--- src/rtl/spi_ram_master.sv ---
// SPI master for the single-clock SPI slave + RAM: shifts a 2-bit opcode plus payload out
// on MOSI per frame and, for read-data frames, captures the reply from MISO onto rsp_*.
module spi_ram_master #(
   parameter int DATA_W        = 8,
   parameter int LEAD_CYCLES   = 1,
   parameter int RD_TURNAROUND = 2,
   parameter int GAP_CYCLES    = 1
) (
   input  logic              clk,
   input  logic              rst_n,
   input  logic              cmd_valid_i,
   output logic              cmd_ready_o,
   input  logic [1:0]        cmd_op_i,
   input  logic [DATA_W-1:0] cmd_data_i,
   output logic              rsp_valid_o,
   output logic [DATA_W-1:0] rsp_data_o,
   output logic              busy_o,
   output logic              ss_n_o,
   output logic              mosi_o,
   input  logic              miso_i
);
   localparam int FRAME_W = DATA_W + 2;
   localparam int MAX_A   = (FRAME_W > LEAD_CYCLES) ? FRAME_W : LEAD_CYCLES;
   localparam int MAX_B   = (RD_TURNAROUND > GAP_CYCLES) ? RD_TURNAROUND : GAP_CYCLES;
   localparam int CNT_W   = $clog2(((MAX_A > MAX_B) ? MAX_A : MAX_B) + 1);

   typedef logic [CNT_W-1:0] cnt_t;
   localparam cnt_t LEAD_LAST  = cnt_t'(LEAD_CYCLES - 1);
   localparam cnt_t SHIFT_LAST = cnt_t'(FRAME_W - 1);
   localparam cnt_t TURN_LAST  = cnt_t'(RD_TURNAROUND - 1);
   localparam cnt_t RECV_LAST  = cnt_t'(DATA_W - 1);
   localparam cnt_t GAP_LAST   = cnt_t'((GAP_CYCLES > 1) ? GAP_CYCLES - 2 : 0);

   typedef enum logic [2:0] {S_IDLE, S_LEAD, S_SHIFT, S_TURN, S_RECV, S_DONE, S_GAP} state_t;

   // The IDLE cycle in which the next command is accepted is itself an SS_n-high cycle,
   // so GAP only supplies the remaining GAP_CYCLES-1 high cycles (none when GAP_CYCLES==1).
   localparam state_t POST_STATE = (GAP_CYCLES > 1) ? S_GAP : S_IDLE;

   state_t              state_q, state_d;
   cnt_t                cnt_q, cnt_d;
   logic [FRAME_W-1:0]  shift_q, shift_d;
   logic [DATA_W-2:0]   rx_q, rx_d;
   logic [DATA_W-1:0]   rx_full;
   logic                rd_q, rd_d;
   logic                ss_n_q, ss_n_d;
   logic                mosi_q, mosi_d;
   logic                rsp_valid_q, rsp_valid_d;
   logic [DATA_W-1:0]   rsp_data_q, rsp_data_d;
   logic                busy_q, busy_d;

   assign rx_full     = {rx_q, miso_i};
   assign cmd_ready_o = (state_q == S_IDLE);
   assign rsp_valid_o = rsp_valid_q;
   assign rsp_data_o  = rsp_data_q;
   assign busy_o      = busy_q;
   assign ss_n_o      = ss_n_q;
   assign mosi_o      = mosi_q;

   always_ff @(posedge clk or negedge rst_n) begin
      if (!rst_n) begin
         state_q     <= S_IDLE;
         cnt_q       <= '0;
         shift_q     <= '0;
         rx_q        <= '0;
         rd_q        <= 1'b0;
         ss_n_q      <= 1'b1;
         mosi_q      <= 1'b0;
         rsp_valid_q <= 1'b0;
         rsp_data_q  <= '0;
         busy_q      <= 1'b0;
      end else begin
         state_q     <= state_d;
         cnt_q       <= cnt_d;
         shift_q     <= shift_d;
         rx_q        <= rx_d;
         rd_q        <= rd_d;
         ss_n_q      <= ss_n_d;
         mosi_q      <= mosi_d;
         rsp_valid_q <= rsp_valid_d;
         rsp_data_q  <= rsp_data_d;
         busy_q      <= busy_d;
      end
   end

   always_comb begin
      state_d     = state_q;
      cnt_d       = cnt_q;
      shift_d     = shift_q;
      rx_d        = rx_q;
      rd_d        = rd_q;
      ss_n_d      = ss_n_q;
      mosi_d      = mosi_q;
      rsp_valid_d = 1'b0;
      rsp_data_d  = rsp_data_q;

      unique case (state_q)
         S_IDLE: begin
            ss_n_d = 1'b1;
            mosi_d = 1'b0;
            if (cmd_valid_i) begin
               state_d = S_LEAD;
               cnt_d   = '0;
               shift_d = {cmd_op_i, cmd_data_i};
               rd_d    = (cmd_op_i == 2'b11);
               ss_n_d  = 1'b0;
               mosi_d  = cmd_op_i[1];
            end
         end
         S_LEAD: begin
            mosi_d = shift_q[FRAME_W-1];
            if (cnt_q == LEAD_LAST) begin
               state_d = S_SHIFT;
               cnt_d   = '0;
               shift_d = {shift_q[FRAME_W-2:0], 1'b0};
            end else begin
               cnt_d = cnt_q + cnt_t'(1);
            end
         end
         S_SHIFT: begin
            if (cnt_q == SHIFT_LAST) begin
               cnt_d  = '0;
               mosi_d = 1'b0;
               if (rd_q) begin
                  state_d = S_TURN;
               end else begin
                  state_d = POST_STATE;
                  ss_n_d  = 1'b1;
               end
            end else begin
               cnt_d   = cnt_q + cnt_t'(1);
               mosi_d  = shift_q[FRAME_W-1];
               shift_d = {shift_q[FRAME_W-2:0], 1'b0};
            end
         end
         S_TURN: begin
            mosi_d = 1'b0;
            if (cnt_q == TURN_LAST) begin
               state_d = S_RECV;
               cnt_d   = '0;
            end else begin
               cnt_d = cnt_q + cnt_t'(1);
            end
         end
         S_RECV: begin
            rx_d = rx_full[DATA_W-2:0];
            if (cnt_q == RECV_LAST) begin
               state_d     = S_DONE;
               cnt_d       = '0;
               rsp_valid_d = 1'b1;
               rsp_data_d  = rx_full;
            end else begin
               cnt_d = cnt_q + cnt_t'(1);
            end
         end
         S_DONE: begin
            state_d = POST_STATE;
            cnt_d   = '0;
            ss_n_d  = 1'b1;
            mosi_d  = 1'b0;
         end
         S_GAP: begin
            ss_n_d = 1'b1;
            mosi_d = 1'b0;
            if (cnt_q == GAP_LAST) begin
               state_d = S_IDLE;
               cnt_d   = '0;
            end else begin
               cnt_d = cnt_q + cnt_t'(1);
            end
         end
         default: begin
            state_d = S_IDLE;
            cnt_d   = '0;
         end
      endcase

      busy_d = (state_d != S_IDLE);
   end
endmodule
--- config.mk ---
export PLATFORM = ihp-sg13g2
export DESIGN_NAME = spi_ram_master
export DESIGN_NICKNAME = d
export VERILOG_FILES = /design/src/rtl/spi_ram_master.sv
export SDC_FILE = /design/constraint.sdc
export NUM_CORES = 1
export LEC_CHECK = 0
export BUFFER_PORTS_ARGS = -buffer_cell sg13g2_buf_2
export CORE_ASPECT_RATIO = 1.75
export CORE_MARGIN = 20
export CORE_UTILIZATION = 30
export DETAILED_ROUTE_END_ITERATION = 6
export GPL_ROUTABILITY_DRIVEN = 0
export PLACE_DENSITY = 0.48
export RECOVER_POWER = 50
export SYNTH_ARGS = -nofsm -noshare
export SYNTH_HDL_FRONTEND = slang
export SYNTH_SLANG_ARGS = --single-unit
--- constraint.sdc ---
create_clock -name clk -period 3.4 [get_ports clk]
set_clock_uncertainty 0.2 [all_clocks]
set_input_delay 0.17 -clock clk [delete_from_list [all_inputs] [get_ports clk]]
set_output_delay 0.17 -clock clk [all_outputs]
set_load 0.01 [all_outputs]
== After elaboration in Yosys (flattened, before gate mapping) ==
Cells that the tools add are included.
Word-level totals
  flip-flop bits (word level): 37
  input port bits: 14
  output and inout bits: 13
  logic and storage cells: 66
Cells by class
  add/sub/neg operators: 1
  equality and inequality tests: 15
  mux-type cells: 27
  reduce and logical (&&, ||, !) cells: 13
Operator list (count)
  $mux 10: 3
  $pmux 10 s3: 1
  $mux 4: 5
  $pmux 4 s5: 1
  $mux 3: 6
  $pmux 3 s6: 1
  $ne 2x2->1 const B: 5
  $eq 3x3->1 const B: 3
  $reduce_bool 3->1: 3
  $mux 1: 7
  $eq 3x2->1 const B: 2
  $add 4x1->4 const B: 1
  $eq 4x1->1 const B: 1
  $eq 4x3->1 const B: 1
  $eq 4x4->1 const B: 1
  $logic_not 4->1: 1
  $pmux 1 s4: 1
  $reduce_and 2->1: 2
  $reduce_and 4->1: 1
  $reduce_bool 4->1: 1
  $reduce_or 2->1: 2
  $eq 3x1->1 const B: 1
  $logic_not 3->1: 1
  $pmux 1 s3: 1
  4 further kinds: 4

== Logic depth before layout (Yosys ltp) ==
Gate-level depths: netlist of the first run.
  depth in word-level cells: 4
  depth in mapped cells: 6
  gate-level depth less buffers: 5

== Worst setup path after synthesis of the first run ==
OpenSTA, ideal clock, no wires.
  kind: flip-flop to flip-flop
  start: reg cnt_q[3]
  end: reg shift_q[0]
  setup time: 0.122 ns
  arrival: 0.950 ns
  data required time: 3.078 ns
  slack: 2.128 ns
  cell stages (with the launch flop): 7
  clock period less this slack: 1.272 ns
  cells stage by stage: dfrbpq_1 > buf_16 > nor2b_2 > nand2_2 > a221oi_1 > buf_8 > mux2_1
Between the ends
  cells in the longest elaborated chain, start to end: 3
  elaborated cells between the ends (all ways): 5
  classes of those cells: eq/ne: 3; reduce/logical: 2
RTL lines
  start, declared: RTL line 41  | cnt_t cnt_q, cnt_d;
  start signal, assigned: RTL line 74  | cnt_q <= cnt_d;
  $eq 4x4->1 / $logic_not 4->1 (equally long branches): RTL line 121, 112
  $ne 2x2->1 (no line)
  $reduce_and 4->1 (no line) *
  end signal, assigned: RTL line 75  | shift_q <= shift_d;
  end, declared: RTL line 42  | logic [FRAME_W-1:0] shift_q, shift_d;
Mark *: on every way between the ends. The rest lies on a longest branch, timed or not.
A chain may end at the register's enable or synchronous reset.

== Worst setup path in the final report of the first run ==
  start: reg state_q[1]
  end: reg shift_q[7]
Between the ends
  cells in the longest elaborated chain, start to end: 3
  elaborated cells between the ends (all ways): 9
  classes of those cells: eq/ne: 5; mux: 1; reduce/logical: 3
RTL lines
  start, declared: RTL line 40  | state_t state_q, state_d;
  start signal, assigned: RTL line 73  | state_q <= state_d;
  $eq 3x2->1, or another cell as far along: RTL line 97  | unique case (state_q)
  $ne 2x2->1 (no line) / $reduce_bool 3->1 (equally long branches)
  $reduce_and 4->1 (no line)
Parallel ways exist; a longest one is shown, timed or not.

==> impl_metrics.yaml, run 1 <==
worst_setup_path:
  path_cells: "buf_1 -> buf_1 -> inv_1 -> and3_1 -> a221oi_1 -> buf_1 -> mux2_1"
  path_max_fanout: 8
  end_kind: "flop"
  slowest_delay_ns: 0.28
  cp_common_cell: "buf_1"
  criticalPathCategory: "reg2reg"
  startpoint_type: "flop"
  arrival_ns: 1.63
  critPathRequiredTime_ns: 3.25
  slowest_stage: "buf_1"
clocking:
  numCtsBuffers: 9
  holdBufCountCts: 3
  cts_tree: "built"
  clk_pin_slew_ns: 0.03
  cts.sinks: 37
  cts_setup_buffers: 0
  h-tree-depth: 3
  cts_resized: 0
  clk_path_buf_depth: 2
  cts_root_buf: "buf_8"
  clk_latency_ns: 0.17
synth:
  syn_area_per_cell_um2: 19.77
  ys_seq_elements: 37
  synth_compound_gate_area_share: 0.08503
  syn_inst: 178
  synth_comb_area_leader: "multiplexers"
  synth_xor_area_frac: 0.004124
  yosysUniqueCellTypes: 30
  ys_warn_count: 1
  synthMuxAreaShare: 0.1753
  yosys.area_share.simple: 0.1593
  syn_area_um2: 3520
  syn_nets: 192
  synthFlopType: "dfrbpq_1"
  synth_seq_area_share: 0.5150
floorplan:
  tap_cells: 0
  row_count: 37
  die_area_um2: 22340
  chipWidth_um: 121.9
  die_height_um: 183.3
  core_um2: 11410
  initial_utilization: 0.3084
  ioPinCount: 27
worst_hold_path:
  hold_path_class: "in2reg"
flow_run:
  maxCapViolCount: 0
pwr:
  peakVddDrop_uv: 4869
  p_comb_frac: 0.346
  power_frac_seq: 0.480
  clkPwrFrac: 0.174
  p_sw_mw: 0.4890
  pwr_density_cell_nw_per_um2: 458.3
  total_leakage_power_nw: 483.6
  p_int_mw: 1.316
  p_total_mw: 1.805
  swShare: 0.2708
layout:
  antenna-diode-count: 0
  mostFrequentLayoutCells: "37 x dfrbpq_1, 34 x mux2_1, 29 x buf_1, 13 x o21ai_1, 13 x buf_2"
  drive_above_1_share: 0.1250
  syn2layout_area_growth_pct: 11.91
  layout_commonest_cell: "dfrbpq_1"
  final_nets: 237
  num-fill-cells: 751
sta:
  max_slew_margin: 0.8752
  tns_ns: 0
  drv_slew: 0
  hold_violations: 0
  fin_crit_sh: 0.5228
  drv_fanout: 0
  setup_violations: 0
  tightest_slew_ns: 0.3130
  fin_crit_ns: 1.777
  rsz0062_at_grt: "no"
  max_clock_freq_mhz: 562.6
drt:
  viasPerCell: 6.469
  avgRoutedWirePerCell_um: 27.86
  drc: 0
  drt_iter0_markers: 55
  firstDrtPassIters: 4
  ant_nets: 0
  vias: 1449
  wirelength_mm: 6.241
global_route:
  grt_antenna_before_repair: 0
  grt_usage: 0.04228
  grt_overflow: 0
  metal3_usage: 0.05734
  top_usage_layer: "Metal2"
  use_metal2: 0.1179
  gr-usage-metal4: 0
  grt_pass1_vias: 1456
  grt_max_degree: 9
  grt_pass1_wl_mm: 9.892
placement:
  dp_hpwl_mm: 4.923
  io_buffers: 26
status:
  status: "finished, final reports clean"
## state kept, by name, indices dropped and copies added, names as in the netlist
register and count:
shift_q 10, rsp_data_o 8, rx_q 7, cnt_q 4
state_q 3, busy_o 1, mosi_o 1, rd_q 1
rsp_valid_o 1, ss_n_o 1
## metal layers
| layer | up-vias | part of all wire | wire (um) |
|---|---|---|---|
| Metal4 | 0 | 0.041 | 258 |
| Metal3 | 36 | 0.40 | 2488 |
| Metal5 | - | 0 | 0 |
| Metal2 | 662 | 0.56 | 3494 |
| Metal1 | 751 | - | - |
## synthesized netlist by cell type (3+ instances only)
cell       n  share of area
dfrbpq_1  37           0.51
mux2_1    34           0.18
o21ai_1   13          0.034
nor2_1    12          0.025
nand2_1   11          0.023
a21oi_1    7          0.018
and2_1     7          0.018
nor3_1     6          0.015
a221oi_1   4          0.016
buf_1      4         0.0082
buf_8      4          0.027
inv_1      4         0.0062
nand2b_1   4          0.010
nand3_1    4          0.010
a21o_1     3          0.011
nand4_1    3         0.0093
nor2b_1    3         0.0077
## cell type report
class	instances	area (um2)	share of cell area
Clock inverter	3	16.33	0.004146
Sequential cell	37	1813	0.4602
Multi-Input combinational cell	125	1491	0.3786
Clock buffer	9	212.3	0.05389
Inverter	5	29.03	0.007370
Timing Repair Buffer	45	377.4	0.09581
## critical path, delay by kind of cell, from the launching register on
| kind | cells | cell delay [ns] |
|---|---|---|
| flip-flops | 1 | 0.25 |
| multiplexers | 1 | 0.21 |
| AND/OR/NAND/NOR | 1 | 0.09 |
| AO/OA/AOI/OAI | 1 | 0.19 |
| buffers and inverters | 4 | 0.72 |
## power groups by stage
stage	logic, mW	clock network, mW	registers (mW)
floorplan	0.561	0	0.849
global placement	0.630	0	0.877
detailed placement	0.631	0	0.873
CTS	0.632	0.322	0.870
global route	0.687	0.338	0.882
finish	0.625	0.314	0.866
## cell families (layout without fill, tap and decap cells)
kind of cell | count (synthesis) | in the layout
xor+xnor | 1 | 1
mux | 34 | 34
flops | 37 | 37
simple gates | 61 | 61
compound gates | 29 | 29
buf+inv | 16 | 62
## per-stage QoR
stage / util / area (um2) / std cells / setup WS [ns] / hold WS (ns)
after floorplan: - / 3520 / 178 / 2.128 / 0.06701
after global placement: 0.3229 / 3685 / 209 / 1.617 / 0.09379
after detailed placement: 0.3229 / 3685 / 209 / 1.618 / 0.09022
after CTS: 0.3472 / 3963 / 224 / 1.616 / 0.04578
after global routing: 0.3452 / 3939 / 224 / 1.463 / 0.04300
final: 0.3452 / 3939 / 224 / 1.623 / 0.05642
## final timing paths
check	depth (start not counted)	slack [ns]	start	endpoint
hold / removal	3	0.06	cmd_data_i[0]	shift_q[0]$_DFFE_PN0P_
min in group asynchronous	1	0.15	rst_n	cnt_q[1]$_DFFE_PN0P_
setup reg to reg	7	1.62	state_q[1]$_DFF_PN0_	shift_q[7]$_DFFE_PN0P_
hold reg to reg	2	0.10	rd_q$_DFFE_PN0P_	rd_q$_DFFE_PN0P_
setup / recovery	7	1.62	state_q[1]$_DFF_PN0_	shift_q[7]$_DFFE_PN0P_
max in group asynchronous	3	2.39	rst_n	rsp_data_o[7]$_DFFE_PN0P_
Power figures use the tool's default switching activity.
==> run 2, diff against run 1 <==
--- a/config.mk
+++ b/config.mk
@@ -5,13 +5,14 @@
 export SDC_FILE = /design/constraint.sdc
 export NUM_CORES = 1
 export LEC_CHECK = 0
+export ABC_AREA = 1
 export BUFFER_PORTS_ARGS = -buffer_cell sg13g2_buf_2
 export CORE_ASPECT_RATIO = 1.75
 export CORE_MARGIN = 20
 export CORE_UTILIZATION = 30
 export DETAILED_ROUTE_END_ITERATION = 6
 export GPL_ROUTABILITY_DRIVEN = 0
-export PLACE_DENSITY = 0.48
+export PLACE_DENSITY = 0.5
 export RECOVER_POWER = 50
 export SYNTH_ARGS = -nofsm -noshare
 export SYNTH_HDL_FRONTEND = slang
==> constraint.sdc (replaced) <==
create_clock -name clk -period 1.55 [get_ports clk]
set_clock_uncertainty 0.2 [all_clocks]
set_input_delay 0.0775 -clock clk [delete_from_list [all_inputs] [get_ports clk]]
set_output_delay 0.0775 -clock clk [all_outputs]
set_load 0.01 [all_outputs]
==> impl_metrics.yaml, run 2 <==
status:
  status: "finished, final reports clean"
clocking:
  cts_root_buf: "buf_4"
  cts_setup_buffers: 0
  numCtsBuffers: 9
  clk_pin_slew_ns: 0.04
  cts_resized: 0
  cts.sinks: 37
  holdBufCountCts: 13
  clk_path_buf_depth: 2
  clk_latency_ns: 0.23
  h-tree-depth: 3
  cts_tree: "built"
sta:
  rsz0062_at_grt: "no"
  setup_violations: 0
  drv_fanout: 0
  hold_violations: 0
  fin_crit_sh: 0.8846
  max_clock_freq_mhz: 729.3
  tightest_slew_ns: 0.2413
  max_slew_margin: 0.9038
  tns_ns: 0
  drv_slew: 0
  fin_crit_ns: 1.371
layout:
  drive_above_1_share: 0.1596
  largest_reg_flops: 10
  mostFrequentLayoutCells: "51 x nand2_1, 37 x dfrbpq_1, 35 x o21ai_1, 34 x inv_1, 23 x buf_1"
  num-fill-cells: 742
  fin_util: 0.3700
  layout_commonest_cell: "nand2_1"
  final_nets: 295
  syn2layout_area_growth_pct: 19.39
  regMostFlops: "shift_q"
  antenna-diode-count: 0
placement:
  io_buffers: 26
  dp_hpwl_mm: 4.903
worst_setup_path:
  reg2reg_depth: 5
  crit_start: "cnt_q[0]$_DFFE_PN0P_"
  path_max_fanout: 8
  criticalPathCategory: "reg2reg"
  critPathRequiredTime_ns: 1.44
  arrival_ns: 1.26
  end_kind: "flop"
  startpoint_type: "flop"
  reg2reg_from: "cnt_q[0]$_DFFE_PN0P_"
synth:
  yosys.area.top_type: "dfrbpq_1"
  syn_area_per_cell_um2: 15.11
  yosys-top-cells-area: "dfrbpq_1 54%, nand2_1 11%, o21ai_1 9.5%"
  yosys.area_share.simple: 0.2417
  yosysMostFrequentCell: "nand2_1"
  synth.cells.most_frequent: "51 x nand2_1, 37 x dfrbpq_1, 35 x o21ai_1"
  synthMuxAreaShare: 0.005432
  syn_nets: 235
  synthFlopType: "dfrbpq_1"
  synth_seq_area_share: 0.5426
  yosysUniqueCellTypes: 22
  ys_seq_elements: 37
  synth_comb_area_leader: "simple AND/OR/NAND/NOR gates"
  ys_warn_count: 1
  synth_xor_area_frac: 0.01304
  synth_top_area_frac: 0.5426
  synth_compound_gate_area_share: 0.1195
  syn_area_um2: 3340
  syn_inst: 221
drt:
  drc: 0
  wirelength_mm: 6.191
  drt_iter0_markers: 50
  vias: 1511
  ant_nets: 0
  viasPerCell: 5.358
  avgRoutedWirePerCell_um: 21.95
  firstDrtPassIters: 4
global_route:
  grt_overflow: 0
  grt_max_degree: 9
  grt_usage: 0.04386
  grt_pass1_wl_mm: 9.813
  grt_pass1_vias: 1535
  grt_antenna_before_repair: 0
floorplan:
  initial_utilization: 0.3099
  core_um2: 10780
  die_area_um2: 21510
  die_height_um: 179.6
  row_count: 36
  chipWidth_um: 119.8
  ioPinCount: 27
  tap_cells: 0
worst_hold_path:
  hold_path_class: "reg2reg"
  min_from: "rsp_data_o[2]$_DFFE_PN0P_"
  hold_path_depth: 2
flow_run:
  maxCapViolCount: 0
pwr:
  pwr_density_cell_nw_per_um2: 933.3
  peakVddDrop_uv: 7527
  total_leakage_power_nw: 434.5
## run 2: cell types whose count changed after synthesis, sizes merged, moves of 4 or more
cell    change
nand2      +49
a221oi      -4
o21ai      +22
buf         -7
nor2b       -4
mux2       -33
and2        -7
inv        +29
nor2        +8
## run 2: cell families after synthesis
kind of cell	after synthesis
simple gates	98
compound gates	44
flops	37
mux	1
xor+xnor	3
buf+inv	38
## run 2: cell type report
cell class              instances  area (um2)  share of cell area
flip-flops and latches         37        1813              0.4545
inverters                      34       197.8             0.04959
clock inverters                 3       16.33            0.004095
repair buffers                 53       562.5              0.1410
multi-input cells             146        1268              0.3180
clock buffers                   9       130.6             0.03276
## run 2: worst paths after layout
path	to	slack [ns]
setup / recovery	rsp_data_o[5]$_DFFE_PN0P_	0.18
hold / removal	rsp_data_o[2]$_DFFE_PN0P_	0.09
setup reg to reg	rsp_data_o[5]$_DFFE_PN0P_	0.18
hold reg to reg	rsp_data_o[2]$_DFFE_PN0P_	0.09
max in group asynchronous	rsp_data_o[4]$_DFFE_PN0P_	0.38
min in group asynchronous	state_q[0]$_DFF_PN0_	0.35
## run 2: power breakdown
part	internal, mW	switching (mW)	total (mW)
logic	0.538	0.778	1.32
clock network	0.218	0.221	0.440
registers	1.81	0.153	1.97
total	2.57	1.15	3.72
## run 2: worst max-delay path: stages (launching register included)
cell and delay (ns):
dfrbpq_1 0.25, nand2_1 0.15, nor3_1 0.18, nand2_2 0.18, buf_1 0.17, o21ai_1 0.11
## run 2: per-stage QoR
step	setup slack (ns)	cells	hold WS (ns)	instance area [um2]	total power [mW]
6_report	0.1789	282	0.08788	3988	3.722
5_1_grt	0.01376	282	0.1132	3988	3.986
4_1_cts	0.1294	282	0.09641	4013	3.784
3_5_place_dp	0.1590	257	0.06283	3654	3.308
3_3_place_gp	0.1207	257	0.05988	3654	3.314
2_1_floorplan	0.3932	221	-0.02549	3340	2.897
## run 2: layer usage
layer	vias to the layer above	part of all wire	routed length (um)	track usage
Metal1	856	-	-	-
Metal3	16	0.36	2243	0.05443
Metal5	-	0	0	0
Metal4	0	0.012	74	0.0004517
Metal2	639	0.63	3873	0.1310
==> run 3, diff against run 2 <==
--- a/config.mk
+++ b/config.mk
@@ -5,11 +5,11 @@
 export SDC_FILE = /design/constraint.sdc
 export NUM_CORES = 1
 export LEC_CHECK = 0
-export ABC_AREA = 1
 export BUFFER_PORTS_ARGS = -buffer_cell sg13g2_buf_2
 export CORE_ASPECT_RATIO = 1.75
 export CORE_MARGIN = 20
 export CORE_UTILIZATION = 30
+export CTS_BUF_LIST = sg13g2_buf_16
 export DETAILED_ROUTE_END_ITERATION = 6
 export GPL_ROUTABILITY_DRIVEN = 0
 export PLACE_DENSITY = 0.5
==> impl_metrics.yaml, run 3 (synthesis results as in run 1) <==
layout:
  fin_util: 0.3874
  antenna-diode-count: 0
  layout_commonest_cell: "dfrbpq_1"
  fin_cells: 245
  final_nets: 258
  largest_reg_flops: 10
  syn2layout_area_growth_pct: 25.62
  mostFrequentLayoutCells: "37 x dfrbpq_1, 34 x mux2_1, 34 x buf_1, 17 x buf_2"
  drive_above_1_share: 0.1429
  regMostFlops: "shift_q"
worst_hold_path:
  hold_path_depth: 3
  min_from: "cmd_op_i[1]"
  worstHoldEndpoint: "shift_q[9]$_DFFE_PN0P_"
  hold_path_class: "in2reg"
floorplan:
  row_count: 37
  chipWidth_um: 121.9
  core_um2: 11410
  initial_utilization: 0.3084
  tap_cells: 0
  die_height_um: 183.3
  die_area_um2: 22340
  ioPinCount: 27
drt:
  metal3WireLength_mm: 2.368
  firstDrtPassIters: 4
  wirelength_mm: 6.405
  drc: 0
  viasPerCell: 6.147
  metal2Wirelength_mm: 3.878
  wl_metal4_um: 158
  ant_nets: 0
  avgRoutedWirePerCell_um: 26.14
  vias: 1506
  drt_iter0_markers: 92
sta:
  hold_violations: 0
  max_clock_freq_mhz: 702.1
  fin_crit_sh: 0.9189
  drv_fanout: 0
  drv_slew: 0
  setup_violations: 0
  max_slew_margin: 0.8442
  tightest_slew_ns: 0.3907
  fin_crit_ns: 1.424
  rsz0062_at_grt: "no"
  hold-worst-slack_ns: 0.03966
  tns_ns: 0
pwr:
  peakVddDrop_uv: 9002
  total_leakage_power_nw: 464.3
  pwr_density_cell_nw_per_um2: 1036
worst_setup_path:
  reg2reg_depth: 4
  path_max_fanout: 8
  path_cells: "nand3_1 -> nor4_1 -> buf_8 -> mux2_1"
  path_delay_family: "simple AND/OR/NAND/NOR gates"
  slowest_delay_ns: 0.33
  slowest_stage: "nor4_1"
  regToRegSetupSlack_ns: 0.13
  r2r-end: "rsp_data_o[0]$_DFFE_PN0P_"
  reg2reg_from: "cnt_q[2]$_DFFE_PN0P_"
  end_kind: "flop"
  startpoint_type: "flop"
  criticalPathCategory: "reg2reg"
  critPathRequiredTime_ns: 1.39
  arrival_ns: 1.27
  crit_buf_inv: 1
status:
  status: "finished, final reports clean"
global_route:
  grt_antenna_before_repair: 0
  grt_usage: 0.04297
  grt_max_degree: 9
  grt_overflow: 0
  grt_pass1_vias: 1526
  grt_pass1_wl_mm: 10.18
clocking:
  clk_pin_slew_ns: 0.02
  cts.sinks: 37
  cts_setup_buffers: 0
  clk_path_buf_depth: 2
  numCtsBuffers: 9
  h-tree-depth: 3
  clk_latency_ns: 0.16
  cts_tree: "built"
  cts_root_buf: "buf_16"
placement:
  placedCellCount: 220
  dp_hpwl_mm: 5.029
  io_buffers: 26
flow_run:
  maxCapViolCount: 0
-- run 3: power breakdown --
group          total [mW]  internal [mW]  switching [mW]
Combinational        1.49          0.800           0.686
Clock                1.17          0.847           0.318
Sequential           1.93           1.76           0.175
Total                4.58           3.40            1.18
-- run 3: worst register-to-register path, stage delays in order (launching register included) --
cell and delay, ns:
dfrbpq_1 0.27, nand3_1 0.15, nor4_1 0.33, buf_8 0.19, mux2_1 0.16
-- run 3: timing repair --
item                                   CTS  global route
hold buffers                            13             0
gates resized for setup                  0             1
endpoints found under the hold margin   17             0
setup endpoints to repair                0             7
-- run 3: area by class of cell --
type	count	area (um2)
Inverter	5	29.03
Fill cell	726	6991
Multi-Input combinational cell	125	1495
Clock buffer	9	408.2
Sequential cell	37	1813
Timing Repair Buffer	66	660.4
Clock inverter	3	16.33
-- run 3: worst max path at each step --
stage                         start                        end  slack, ns  cells after the start
6_report       cnt_q[2]$_DFFE_PN0P_  rsp_data_o[0]$_DFFE_PN0P_       0.13                      4
5_1_grt        cnt_q[2]$_DFFE_PN0P_  rsp_data_o[0]$_DFFE_PN0P_      0.005                      4
4_1_cts        state_q[0]$_DFF_PN0_     shift_q[5]$_DFFE_PN0P_       0.06                      6
3_5_place_dp   state_q[0]$_DFF_PN0_     shift_q[1]$_DFFE_PN0P_       0.06                      6
3_3_place_gp   state_q[0]$_DFF_PN0_     shift_q[5]$_DFFE_PN0P_       0.08                      6
2_1_floorplan  cnt_q[3]$_DFFE_PN0P_     shift_q[0]$_DFFE_PN0P_       0.28                      6
-- run 3: per-layer routing --
metal | vias to the layer above | part of all wire | global-route usage
Metal2 | 674 | 0.61 | 0.1222
Metal5 | - | 0 | 0
Metal1 | 799 | - | -
Metal3 | 33 | 0.37 | 0.05635
Metal4 | 0 | 0.025 | 0
-- run 3: through the flow --
step	setup WS (ns)	total power, mW	instance area [um2]
global placement	0.08305	3.411	3807
detailed placement	0.06388	3.416	3807
finish	0.1258	4.582	4422
floorplan	0.2779	3.093	3520
CTS	0.05952	4.616	4443
global route	0.005211	4.805	4422
